`src/rtl/pc_unit_pkg.sv`:
```
// pc_unit_pkg: shared types and helpers for the fetch-stage program counter.
// Next-PC source select, instruction size, alignment check.
package pc_unit_pkg;

  typedef enum logic [2:0] {
    SEL_SEQ,
    SEL_BRANCH,
    SEL_JUMP,
    SEL_RET,
    SEL_TRAP,
    SEL_HOLD
  } next_pc_sel_t;

  localparam int INSTR_BYTES = 4;

  function automatic logic is_aligned(
    input logic [1:0] lsb
  );
    return lsb == 2'b00;
  endfunction

endpackage

```
`src/rtl/pc_unit_ras.sv`:
```
// ras_stack: circular return-address stack with push, pop and replace-top.
// A push when full overwrites the oldest entry; count saturates.
module ras_stack #(
  parameter int WIDTH     = 32,
  parameter int RAS_DEPTH = 4
) (
  input  logic             clk,
  input  logic             rst,
  input  logic             push,
  input  logic             pop,
  input  logic             replace,
  input  logic [WIDTH-1:0] wdata,
  output logic [WIDTH-1:0] top,
  output logic [$clog2(RAS_DEPTH+1)-1:0] count,
  output logic             empty,
  output logic             full
);

  localparam int PW = $clog2(RAS_DEPTH);
  localparam int CW = $clog2(RAS_DEPTH+1);

  logic [WIDTH-1:0] mem [RAS_DEPTH];
  logic [PW-1:0]    ptr;
  logic [PW-1:0]    ptr_m1;

  assign ptr_m1 = ptr - PW'(1);
  assign top    = mem[ptr_m1];
  assign empty  = count == '0;
  assign full   = count == CW'(RAS_DEPTH);

  always_ff @(posedge clk or posedge rst) begin
    if (rst) begin
      ptr   <= '0;
      count <= '0;
    end else if (push) begin
      ptr <= ptr + PW'(1);
      if (!full)
        count <= count + CW'(1);
    end else if (pop) begin
      ptr   <= ptr_m1;
      count <= count - CW'(1);
    end
  end

  // Entry contents need no reset; validity is tracked by count.
  always_ff @(posedge clk) begin
    if (push)
      mem[ptr] <= wdata;
    else if (replace)
      mem[ptr_m1] <= wdata;
  end

endmodule

```
`src/rtl/pc_unit.sv`:
```
// pc_unit: fetch-stage program counter with branch, jump, trap and
// a hardware return-address stack for CALL/RET.
module pc_unit
  import pc_unit_pkg::*;
#(
  parameter int               WIDTH        = 32,
  parameter int               RAS_DEPTH    = 4,
  parameter logic [WIDTH-1:0] RESET_VECTOR = '0,
  parameter logic [WIDTH-1:0] TRAP_VECTOR  = WIDTH'('h100)
) (
  input  logic             CLK,
  input  logic             RESET,
  input  logic             STALL,
  input  logic             BRANCH_TAKEN,
  input  logic [WIDTH-1:0] BRANCH_OFFSET,
  input  logic             JUMP,
  input  logic [WIDTH-1:0] JUMP_TARGET,
  input  logic             CALL,
  input  logic             RET,
  input  logic             TRAP,
  output logic [WIDTH-1:0] PC,
  output logic [WIDTH-1:0] PC_PLUS4,
  output logic             RAS_EMPTY,
  output logic             RAS_FULL,
  output logic             FAULT
);

  next_pc_sel_t     sel;
  logic [WIDTH-1:0] pc_q;
  logic [WIDTH-1:0] target;
  logic [WIDTH-1:0] pc_next;
  logic [WIDTH-1:0] ras_top;
  logic             misalign;
  logic             fault_next;
  logic             ras_push;
  logic             ras_pop;
  logic             ras_replace;
  logic [$clog2(RAS_DEPTH+1)-1:0] ras_count;

  assign PC       = pc_q;
  assign PC_PLUS4 = pc_q + WIDTH'(INSTR_BYTES);

  always_comb begin
    sel = SEL_SEQ;
    priority case (1'b1)
      TRAP:         sel = SEL_TRAP;
      STALL:        sel = SEL_HOLD;
      RET:          sel = SEL_RET;
      JUMP:         sel = SEL_JUMP;
      BRANCH_TAKEN: sel = SEL_BRANCH;
      default:      sel = SEL_SEQ;
    endcase
  end

  always_comb begin
    target = PC_PLUS4;
    unique case (sel)
      SEL_BRANCH: target = pc_q + BRANCH_OFFSET;
      SEL_JUMP:   target = JUMP_TARGET;
      SEL_RET:    target = ras_top;
      SEL_TRAP:   target = TRAP_VECTOR;
      SEL_HOLD:   target = pc_q;
      default:    target = PC_PLUS4;
    endcase
  end

  always_comb begin
    misalign = 1'b0;
    if (sel == SEL_BRANCH || sel == SEL_JUMP || sel == SEL_RET)
      misalign = !is_aligned(target[1:0]);
  end

  // A faulting cycle redirects to the trap vector and cancels RAS updates.
  assign fault_next  = misalign || (sel == SEL_RET && RAS_EMPTY);
  assign pc_next     = fault_next ? TRAP_VECTOR : target;
  assign ras_push    = !fault_next && sel == SEL_JUMP && CALL;
  assign ras_replace = !fault_next && sel == SEL_RET && CALL && JUMP;
  assign ras_pop     = !fault_next && sel == SEL_RET && !(CALL && JUMP);

  always_ff @(posedge CLK or posedge RESET) begin
    if (RESET) begin
      pc_q  <= RESET_VECTOR;
      FAULT <= 1'b0;
    end else begin
      pc_q  <= pc_next;
      FAULT <= fault_next;
    end
  end

  ras_stack #(
    .WIDTH     (WIDTH),
    .RAS_DEPTH (RAS_DEPTH)
  ) u_ras (
    .clk     (CLK),
    .rst     (RESET),
    .push    (ras_push),
    .pop     (ras_pop),
    .replace (ras_replace),
    .wdata   (PC_PLUS4),
    .top     (ras_top),
    .count   (ras_count),
    .empty   (RAS_EMPTY),
    .full    (RAS_FULL)
  );

endmodule
```
`config.mk`:
```
export PLATFORM = ihp-sg13g2
export DESIGN_NAME = pc_unit
export DESIGN_NICKNAME = d
export VERILOG_FILES = /design/src/rtl/pc_unit_pkg.sv /design/src/rtl/pc_unit_ras.sv /design/src/rtl/pc_unit.sv
export SDC_FILE = /design/constraint.sdc
export NUM_CORES = 1
export LEC_CHECK = 0
export ABC_AREA = 1
export BUFFER_PORTS_ARGS = -buffer_cell sg13g2_buf_2
export CAP_MARGIN = 5
export CORE_AREA = 30 30 220 223
export CTS_BUF_LIST = sg13g2_buf_8
export DETAILED_ROUTE_END_ITERATION = 10
export DIE_AREA = 0 0 250 253
export PLACE_DENSITY = 0.73
export SYNTH_ARGS = -nofsm -noshare
export SYNTH_HDL_FRONTEND = slang
export SYNTH_SLANG_ARGS = --single-unit
```
`constraint.sdc`:
```
create_clock -name CLK -period 10.1 [get_ports CLK]
set_clock_uncertainty 0.15 [all_clocks]
set_input_delay 2.02 -clock CLK [delete_from_list [all_inputs] [get_ports CLK]]
set_output_delay 2.02 -clock CLK [all_outputs]
set_load 0.02 [all_outputs]
```
==> results of run 1 <==
## worst min-delay path, cell delays in order (launching register included)
cell	delay, ns
dfrbpq_1	0.17
nand2_1	0.04
o21ai_1	0.04
## synthesized netlist by cell type, drive strengths merged, types with 4 or more instances
master / number
a21o: 8
a21oi: 123
a221oi: 22
a22oi: 17
buf: 60
dfrbpq: 166
inv: 164
mux2: 38
nand2: 269
nand2b: 34
nand3: 41
nand3b: 22
nand4: 20
nor2: 144
nor2b: 6
nor3: 7
o21ai: 97
xnor2: 24
xor2: 4
## placed cells by master (no fill, tap or decap)
cell	count
a21o_1	8
a21oi_1	122
a21oi_2	1
a221oi_1	22
a22oi_1	17
and2_1	1
and3_1	1
and4_1	1
buf_1	81
buf_2	138
buf_8	49
dfrbpq_1	166
inv_1	161
inv_2	9
mux2_1	38
nand2_1	247
nand2_2	22
nand2b_1	30
nand2b_2	4
nand3_1	41
nand3b_1	22
nand4_1	20
nor2_1	132
nor2_2	12
nor2b_1	6
nor3_1	3
nor3_2	4
o21ai_1	97
tiehi	128
xnor2_1	24
xor2_1	4
## power breakdown
part	switching (W)	internal [W]	total, W
registers	0.0000719	0.00117	0.00125
clock network	0.000205	0.000357	0.000563
logic	0.000380	0.000204	0.000584
total	0.000657	0.00174	0.00239
## per-layer routing
metal	up-vias	GRT usage	part of all wire
Metal3	279	0.144	0.44
Metal4	2	0.00209	0.042
Metal1	4822	-	-
Metal2	4328	0.224	0.52
Metal5	-	0	0.000091
## area by class of cell
type,instances,share of cell area
Timing Repair Buffer,219,0.0868
Sequential cell,166,0.384
Clock inverter,6,0.00154
Clock buffer,49,0.0545
Tie cell,128,0.0438
Multi-Input combinational cell,879,0.387
Inverter,164,0.0429
## state kept, by name, indices dropped and copies added (netlist names)
| name | cells |
|---|---|
| FAULT | 1 |
| PC | 32 |
| u_ras.ptr | 2 |
| u_ras.count | 3 |
| u_ras.mem | 128 |
## path summary, 6_finish.rpt
kind                            startpoint                to
max                                  PC[3]      PC_PLUS4[31]
min                        u_ras.mem[0][0]   u_ras.mem[0][0]
max reg2reg                   u_ras.ptr[1]  u_ras.mem[1][15]
min reg2reg                u_ras.mem[0][0]   u_ras.mem[0][0]
max in group asynchronous            RESET            PC[12]
min in group asynchronous            RESET            PC[26]
## stage by stage
| stage | setup WS [ns] | hold WS [ns] | total power (W) |
|---|---|---|---|
| 3_5_place_dp | 4.78 | 0.132 | 0.00183 |
| 3_3_place_gp | 4.88 | 0.127 | 0.00181 |
| 6_report | 4.49 | 0.139 | 0.00239 |
| 4_1_cts | 4.43 | 0.141 | 0.00240 |
| 2_1_floorplan | 5.34 | 0.116 | 0.00162 |
| 5_1_grt | 4.04 | 0.153 | 0.00251 |
## cell families after synthesis
family / count (synthesis) / synth area share
xor+xnor: 28 / 0.0229
mux: 38 / 0.0389
buf+inv: 224 / 0.0773
other cells: 1 / 0.000410
flops: 166 / 0.459
compound gates: 267 / 0.147
simple gates: 546 / 0.254
==> impl_metrics.tcl, run 1 <==
set metrics [dict create \
    die-area_mm2 0.0633 \
    port-buffer-count 138 \
    dieHeight_um 253 \
    n_antenna_cell 0 \
    finalSetupViolCount 0 \
    slew_headroom 0.823 \
    cpMostUsedCell "nor2_2" \
    seq_area_frac_synth 0.459 \
    crit_path_start_kind "flop" \
    r2r_cells 20 \
    ios 139 \
    clock_latency_ns 0.31 \
    grt_start_max_net_pins 17 \
    drtIter0Drc 555 \
    yosys_most_used_dff "dfrbpq_1" \
    ir_worst_vdd_v 0.00183 \
    ant_nets 0 \
    start_util 0.494 \
    cts_resized 0 \
    path_buf_inv 10 \
    tap_cells 0 \
    required_ns 7.93 \
    cts_hold_buffers 0 \
    drt-vias-per-instance 5.85 \
    power_density_mw_per_mm2 113 \
    critPathSlowestCell "dfrbpq_1" \
    drive_gt1_frac 0.148 \
    hpwl_mm 35.4 \
    endpoint_kind "primary output" \
    fp.coreArea_mm2 0.0358 \
    worst-path-stages 35 \
    drv_fanout 1 \
    worstMarginPinSlew_ns 0.444 \
    cts-root-buf "buf_8" \
    ys_seq_elements 166 \
    fin_tns_setup_ns 0 \
    hp-class "flop to flop" \
    cts_setup_buffers 0 \
    die-width_um 250 \
    wl_per_cell_um 27.1 \
    grt_pass1_vias 9524 \
    dpl_cell_area_mm2 0.0200 \
    syn_inst 1270 \
    first_pass_iters 5 \
    drv_cap 0 \
    fin_area_mm2 0.0212 \
    synth_largest_area_cell "dfrbpq_1" \
    status "finished with violations" \
    synth_area_mm2 0.0177 \
    period_share 0.555 \
    cts.sinks 166 \
    wl_metal3_mm 19.2 \
    synthToLayoutAreaGrowth_pct 19.7 \
    overflow 0 \
    leakagePower_nw 1020 \
    synth.yosys.warnings 1 \
    wl_metal2_mm 22.6 \
    vias 9431 \
    rsz0062_at_grt "no" \
    syn_avg_cell_area_um2 13.9 \
    grt_pass1_wl_mm 66.2 \
    cpPeakStageDelay_ns 0.27 \
    clockBufferDepth 3 \
    clk_pin_slew_ns 0.03 \
    gr-usage-all-layers 0.0906 \
    drc 0 \
    ys_types 32 \
    multiInputGateArea_mm2 0.00821 \
    instances_no_fill 1611 \
    rows 50 \
    path_max_fanout 6 \
    finalWirelength_mm 43.7 \
    crit_arrival_ns 3.44 \
    whs_path_depth 2 \
    yosysTopAreaCellShare 0.459 \
    maxSlewViolCount 0 \
    netlist_top_cells_area "dfrbpq_1, nand2_1, a21oi_1" \
    final_hold_viol_count 0 \
    cp_top_family "simple AND/OR/NAND/NOR gates" \
    place_congestion 0.583 \
    fillers 2012 \
    reg2reg_setup_slack_ns 6.19 \
    grt_antenna_before_repair 0 \
    violations "max-fanout violations" \
    nets 1679 \
    cts_tree "done" \
    dp_cells 1556 \
    critPathKind "flop to primary output" \
    min_period_ns 5.61 \
    wl_metal4_mm 1.84 \
    regArea_mm2 0.00813 \
    fmax_mhz 178 \
    cts_inserted_buffers 49 \
    cts_max_level 5 \
    final_util 0.592 \
]
No activity file was read; power rests on OpenSTA's default activity.
==> run 2: changes to the inputs <==
ABC_AREA = 0   (was 1)
CORE_AREA = 30 30 224 227   (was 30 30 220 223)
DIE_AREA = 0 0 254 257   (was 0 0 250 253)
PLACE_DENSITY = 0.76   (was 0.73)
clock period = 4.8 ns   (was 10.1 ns; I/O delays follow)
==> impl_metrics.tcl, run 2 <==
set metrics [dict create \
    tap_cells 0 \
    maxSlewViolCount 0 \
    cts.sinks 166 \
    wl_metal2_mm 22.7 \
    clk_pin_slew_ns 0.03 \
    min_period_ns 3.94 \
    leakagePower_nw 1140 \
    clock_latency_ns 0.31 \
    drt-vias-per-instance 6.36 \
    crit_arrival_ns 2.83 \
    wl_metal4_mm 1.85 \
    cts_setup_buffers 0 \
    yosys_most_used_dff "dfrbpq_1" \
    netlist_top_cells_area "dfrbpq_1, mux4_1, o21ai_1" \
    ys_types 38 \
    hold-worst-slack_ns 0.138 \
    synth.most_common_cell "dfrbpq_1" \
    cts_resized 0 \
    synthTopCellsByCount "dfrbpq_1, nor2_1, o21ai_1" \
    synth_largest_area_cell "dfrbpq_1" \
    required_ns 3.69 \
    synthToLayoutAreaGrowth_pct 16.0 \
    path_max_fanout 8 \
    largest_reg_flops 128 \
    grt_pass1_wl_mm 65.2 \
    ant_nets 0 \
    final_hold_viol_count 0 \
    place_congestion 0.533 \
    first_pass_iters 5 \
    synth.yosys.warnings 1 \
    yosysTopAreaCellShare 0.437 \
    final_common_cell "dfrbpq_1" \
    port-buffer-count 138 \
    violations "max-fanout violations" \
    hp-start "u_ras.mem[2][15]" \
    finalSetupViolCount 0 \
    drv_fanout 1 \
    start_util 0.489 \
    wl_per_cell_um 30.4 \
    highest_layer "Metal4" \
    synth_area_mm2 0.0186 \
    wl_metal3_mm 19.0 \
    endpoint_kind "primary output" \
    drv_cap 0 \
    fmax_mhz 253 \
    cts-root-buf "buf_8" \
    fin_tns_setup_ns 0 \
    fp.coreArea_mm2 0.0380 \
    rows 52 \
    finalWirelength_mm 43.6 \
    hp-class "flop to flop" \
    vias 9112 \
    grt_pass1_vias 8979 \
    ir_worst_vdd_v 0.00449 \
    instances_no_fill 1432 \
    syn_avg_cell_area_um2 16.5 \
    seq_area_frac_synth 0.437 \
    grt_antenna_before_repair 0 \
    nets 1500 \
    gr-usage-all-layers 0.0865 \
    status "finished with violations" \
    drc 0 \
    overflow 0 \
    period_share 0.822 \
    cts_tree "done" \
    slew_headroom 0.809 \
    ys_seq_elements 166 \
    die-area_mm2 0.0653 \
    cts_max_level 5 \
    drive_gt1_frac 0.138 \
    n_antenna_cell 0 \
    crit_path_start_kind "flop" \
    hpwl_mm 34.7 \
    top_register "u_ras.mem" \
    crit_start "PC[5]" \
    grt_start_max_net_pins 17 \
    cts_inserted_buffers 49 \
    rsz0062_at_grt "no" \
    critPathKind "flop to primary output" \
    syn_inst 1126 \
    layout_common_cells "dfrbpq_1, buf_2, tiehi" \
    worstReg2RegStart "u_ras.ptr[0]" \
    drtIter0Drc 721 \
    ios 139 \
    power_density_mw_per_mm2 236 \
    cts_hold_buffers 0 \
    worstMarginPinSlew_ns 0.480 \
    clockBufferDepth 3 \
    dieHeight_um 257 \
    dp_cells 1377 \
    die-width_um 254 \
]
[run 2: cell types whose count changed after synthesis, sizes merged, moves of 22 or more]
cell,previous run,this run
a21oi,123,94
a22oi,17,43
and2,1,24
buf,60,106
inv,164,43
mux4,0,30
nand2,269,99
nand2b,34,12
nand3,41,17
nor2,144,118
xnor2,24,56
xor2,4,30
[run 2: area by class of cell]
type | instances | area [µm²]
clock inverter | 6 | 32.7
sequential | 166 | 8130
multi-input combinational | 810 | 9170
inverter | 43 | 234
fill | 2070 | 16400
timing repair buffer | 230 | 1920
tie | 128 | 929
clock buffer | 49 | 1160
[run 2: cell families (layout without fill, tap and decap cells)]
| logic type | Yosys count | count (layout) | synth area share |
|---|---|---|---|
| AOI/OAI and AO/OA | 283 | 283 | 0.151 |
| buffers and inverters | 149 | 328 | 0.0691 |
| xor gates and xnor gates | 86 | 86 | 0.0671 |
| and+or+nand+nor | 356 | 356 | 0.160 |
| other | 1 | 128 | 0.000390 |
| DFF | 166 | 166 | 0.437 |
| muxes | 85 | 85 | 0.115 |
[run 2: metrics by stage]
step	util	total power (W)	setup slack (ns)	area (µm²)
detailed placement	0.536	0.00392	1.16	20400
CTS	0.567	0.00508	0.823	21600
floorplan	-	0.00357	1.72	19500
global placement	0.536	0.00388	1.19	20400
global route	0.567	0.00529	0.583	21600
finish	0.567	0.00509	0.855	21600
[run 2: final timing paths]
check	end	slack (ns)	cells after the start
max	PC_PLUS4[31]	0.86	11
min	u_ras.mem[2][15]	0.14	2
max reg2reg	u_ras.mem[3][12]	1.68	15
min reg2reg	u_ras.mem[2][15]	0.14	2
max in group asynchronous	u_ras.ptr[0]	2.80	5
min in group asynchronous	PC[10]	0.87	2
[run 2: critical path: stages, from the launching register on]
cell	delay [ns]
dfrbpq_1	0.29
and4_2	0.27
nand4_1	0.22
nor2_2	0.16
nand4_1	0.29
nor2_2	0.23
nand2_2	0.14
nor3_2	0.20
and4_1	0.21
xnor2_1	0.31
inv_1	0.08
buf_2	0.12
[run 2: per-layer routing]
layer	GRT usage	vias up
Metal2	0.221	4227
Metal5	0	-
Metal1	-	4571
Metal3	0.134	314
Metal4	0.00160	0
[run 2: power breakdown]
| part | internal [W] | switching, W |
|---|---|---|
| clock | 0.000750 | 0.000421 |
| sequential | 0.00245 | 0.000179 |
| combinational | 0.000632 | 0.000663 |
==> run 3: changes to the inputs <==
PLACE_DENSITY = 0.73   (was 0.76)
clock period = 3.75 ns   (was 4.8 ns; I/O delays follow)
==> impl_metrics.tcl, run 3 (synthesis results as in run 2) <==
set metrics [dict create \
    regArea_mm2 0.00813 \
    clk_pin_slew_ns 0.03 \
    fmax_mhz 281 \
    drv_cap 0 \
    finalSetupViolCount 0 \
    grt_antenna_before_repair 0 \
    cpPeakStageDelay_ns 0.29 \
    worstPathCellList "and4_2, nand4_1, nor2_2, nand4_1, nor2_2, nand2_2, nor3_2, and4_1, xnor2_1, inv_1, buf_2" \
    drc 0 \
    finalWirelength_mm 44.1 \
    crit_path_start_kind "flop" \
    path_max_fanout 8 \
    slew_headroom 0.801 \
    hpwl_mm 35.3 \
    layout_common_cells "dfrbpq_1, buf_2, tiehi" \
    first_pass_iters 4 \
    tap_cells 0 \
    rows 52 \
    cts_max_level 5 \
    vias 9082 \
    violations "max-fanout violations" \
    n_antenna_cell 0 \
    reg2reg_setup_slack_ns 0.94 \
    overflow 0 \
    clock_latency_ns 0.31 \
    r2r_end "PC[28]" \
    port-buffer-count 138 \
    cts_hold_buffers 0 \
    r2r_cells 13 \
    crit_start "PC[5]" \
    cts-root-buf "buf_8" \
    top_register "u_ras.mem" \
    start_util 0.489 \
    period_share 0.950 \
    p_sw_frac 0.250 \
    required_ns 2.85 \
    rsz0062_at_grt "no" \
    power_w 0.00654 \
    die-width_um 254 \
    grt_pass1_vias 9138 \
    ios 139 \
    largest_reg_flops 128 \
    clockBufferDepth 3 \
    critPathSlowestCell "xnor2_1" \
    drtIter0Drc 612 \
    p_clk_frac 0.229 \
    worstReg2RegStart "PC[1]" \
    place_congestion 0.534 \
    critPathKind "flop to primary output" \
    switchingPower_w 0.00163 \
    cts_inserted_buffers 49 \
    drt-vias-per-instance 6.28 \
    grt_start_max_net_pins 17 \
    ir_worst_vdd_v 0.00900 \
    synthToLayoutAreaGrowth_pct 16.8 \
    power_density_mw_per_mm2 301 \
    fillers 2049 \
    gr-usage-all-layers 0.0881 \
    grt_pass1_wl_mm 65.8 \
    p_int_w 0.00491 \
    cts_setup_buffers 0 \
    drive_gt1_frac 0.141 \
    fp.coreArea_mm2 0.0380 \
    nets 1514 \
    die-area_mm2 0.0653 \
    endpoint_kind "primary output" \
    worstMarginPinSlew_ns 0.500 \
    final_hold_viol_count 0 \
    hp-class "flop to flop" \
    combPwrFrac 0.258 \
    setup.worst_path.end "PC_PLUS4[31]" \
    crit_arrival_ns 2.66 \
    fin_tns_setup_ns 0 \
    drv_fanout 1 \
    dieHeight_um 257 \
    leakagePower_nw 1140 \
    cts_tree "done" \
    multiInputGateArea_mm2 0.00917 \
    status "finished with violations" \
    ant_nets 0 \
    min_period_ns 3.56 \
    pwr-share-seq 0.513 \
    maxSlewViolCount 0 \
    wl_per_cell_um 30.5 \
    final_common_cell "dfrbpq_1" \
    hold-worst-slack_ns 0.132 \
    cts.sinks 166 \
    cts_resized 0 \
]
## run 3: cell count changes in the layout (fill, tap and decap cells not counted)
cell,previous run,this run
buf_1,91,99
buf_2,139,143
buf_8,49,51
## run 3: area by class of cell
type,instances,share of cell area
Inverter,43,0.0108
Multi-Input combinational cell,810,0.422
Clock buffer,49,0.0532
Sequential cell,166,0.374
Clock inverter,6,0.00150
Tie cell,128,0.0428
Timing Repair Buffer,244,0.0950
## run 3: power groups by stage
stage / Sequential (W) / Combinational [W] / Clock, W
2_1_floorplan: 0.00331 / 0.00126 / 0
3_3_place_gp: 0.00336 / 0.00164 / 0
3_5_place_dp: 0.00337 / 0.00167 / 0
4_1_cts: 0.00335 / 0.00168 / 0.00150
5_1_grt: 0.00339 / 0.00183 / 0.00159
6_report: 0.00335 / 0.00169 / 0.00150
## run 3: layer usage
layer,wire [µm],share of wire,up-vias,GRT usage
Metal1,-,-,4594,-
Metal2,22300,0.50,4185,0.216
Metal3,19600,0.44,298,0.141
Metal4,2160,0.049,5,0.00426
Metal5,83,0.0019,-,0
## run 3: how the worst min path moves through the flow
| stage | startpoint | to | slack, ns | depth (start not counted) |
|---|---|---|---|---|
| after floorplan | u_ras.mem[2][10] | u_ras.mem[2][10] | 0.11 | 2 |
| after global placement | u_ras.mem[2][22] | u_ras.mem[2][22] | 0.12 | 2 |
| after detailed placement | u_ras.mem[2][9] | u_ras.mem[2][9] | 0.13 | 2 |
| after CTS | u_ras.mem[2][9] | u_ras.mem[2][9] | 0.13 | 2 |
| after global routing | u_ras.mem[2][13] | u_ras.mem[2][13] | 0.15 | 2 |
| final | u_ras.mem[2][9] | u_ras.mem[2][9] | 0.13 | 2 |
## run 3: critical path, delay by kind of cell (launching register included)
| kind | cells | cell delay [ns] |
|---|---|---|
| AND/OR/NAND/NOR | 8 | 1.60 |
| flip-flops | 1 | 0.27 |
| buffers and inverters | 2 | 0.20 |
| XOR/XNOR | 1 | 0.29 |
## run 3: metrics by stage
stage	area (µm²)	setup slack, ns	std cells	utilization
after global routing	21700	0.0101	1446	0.571
final	21700	0.187	1446	0.571
after global placement	20500	0.565	1391	0.540
after CTS	21700	0.200	1446	0.571
after detailed placement	20500	0.499	1391	0.540
after floorplan	19500	0.885	1253	-
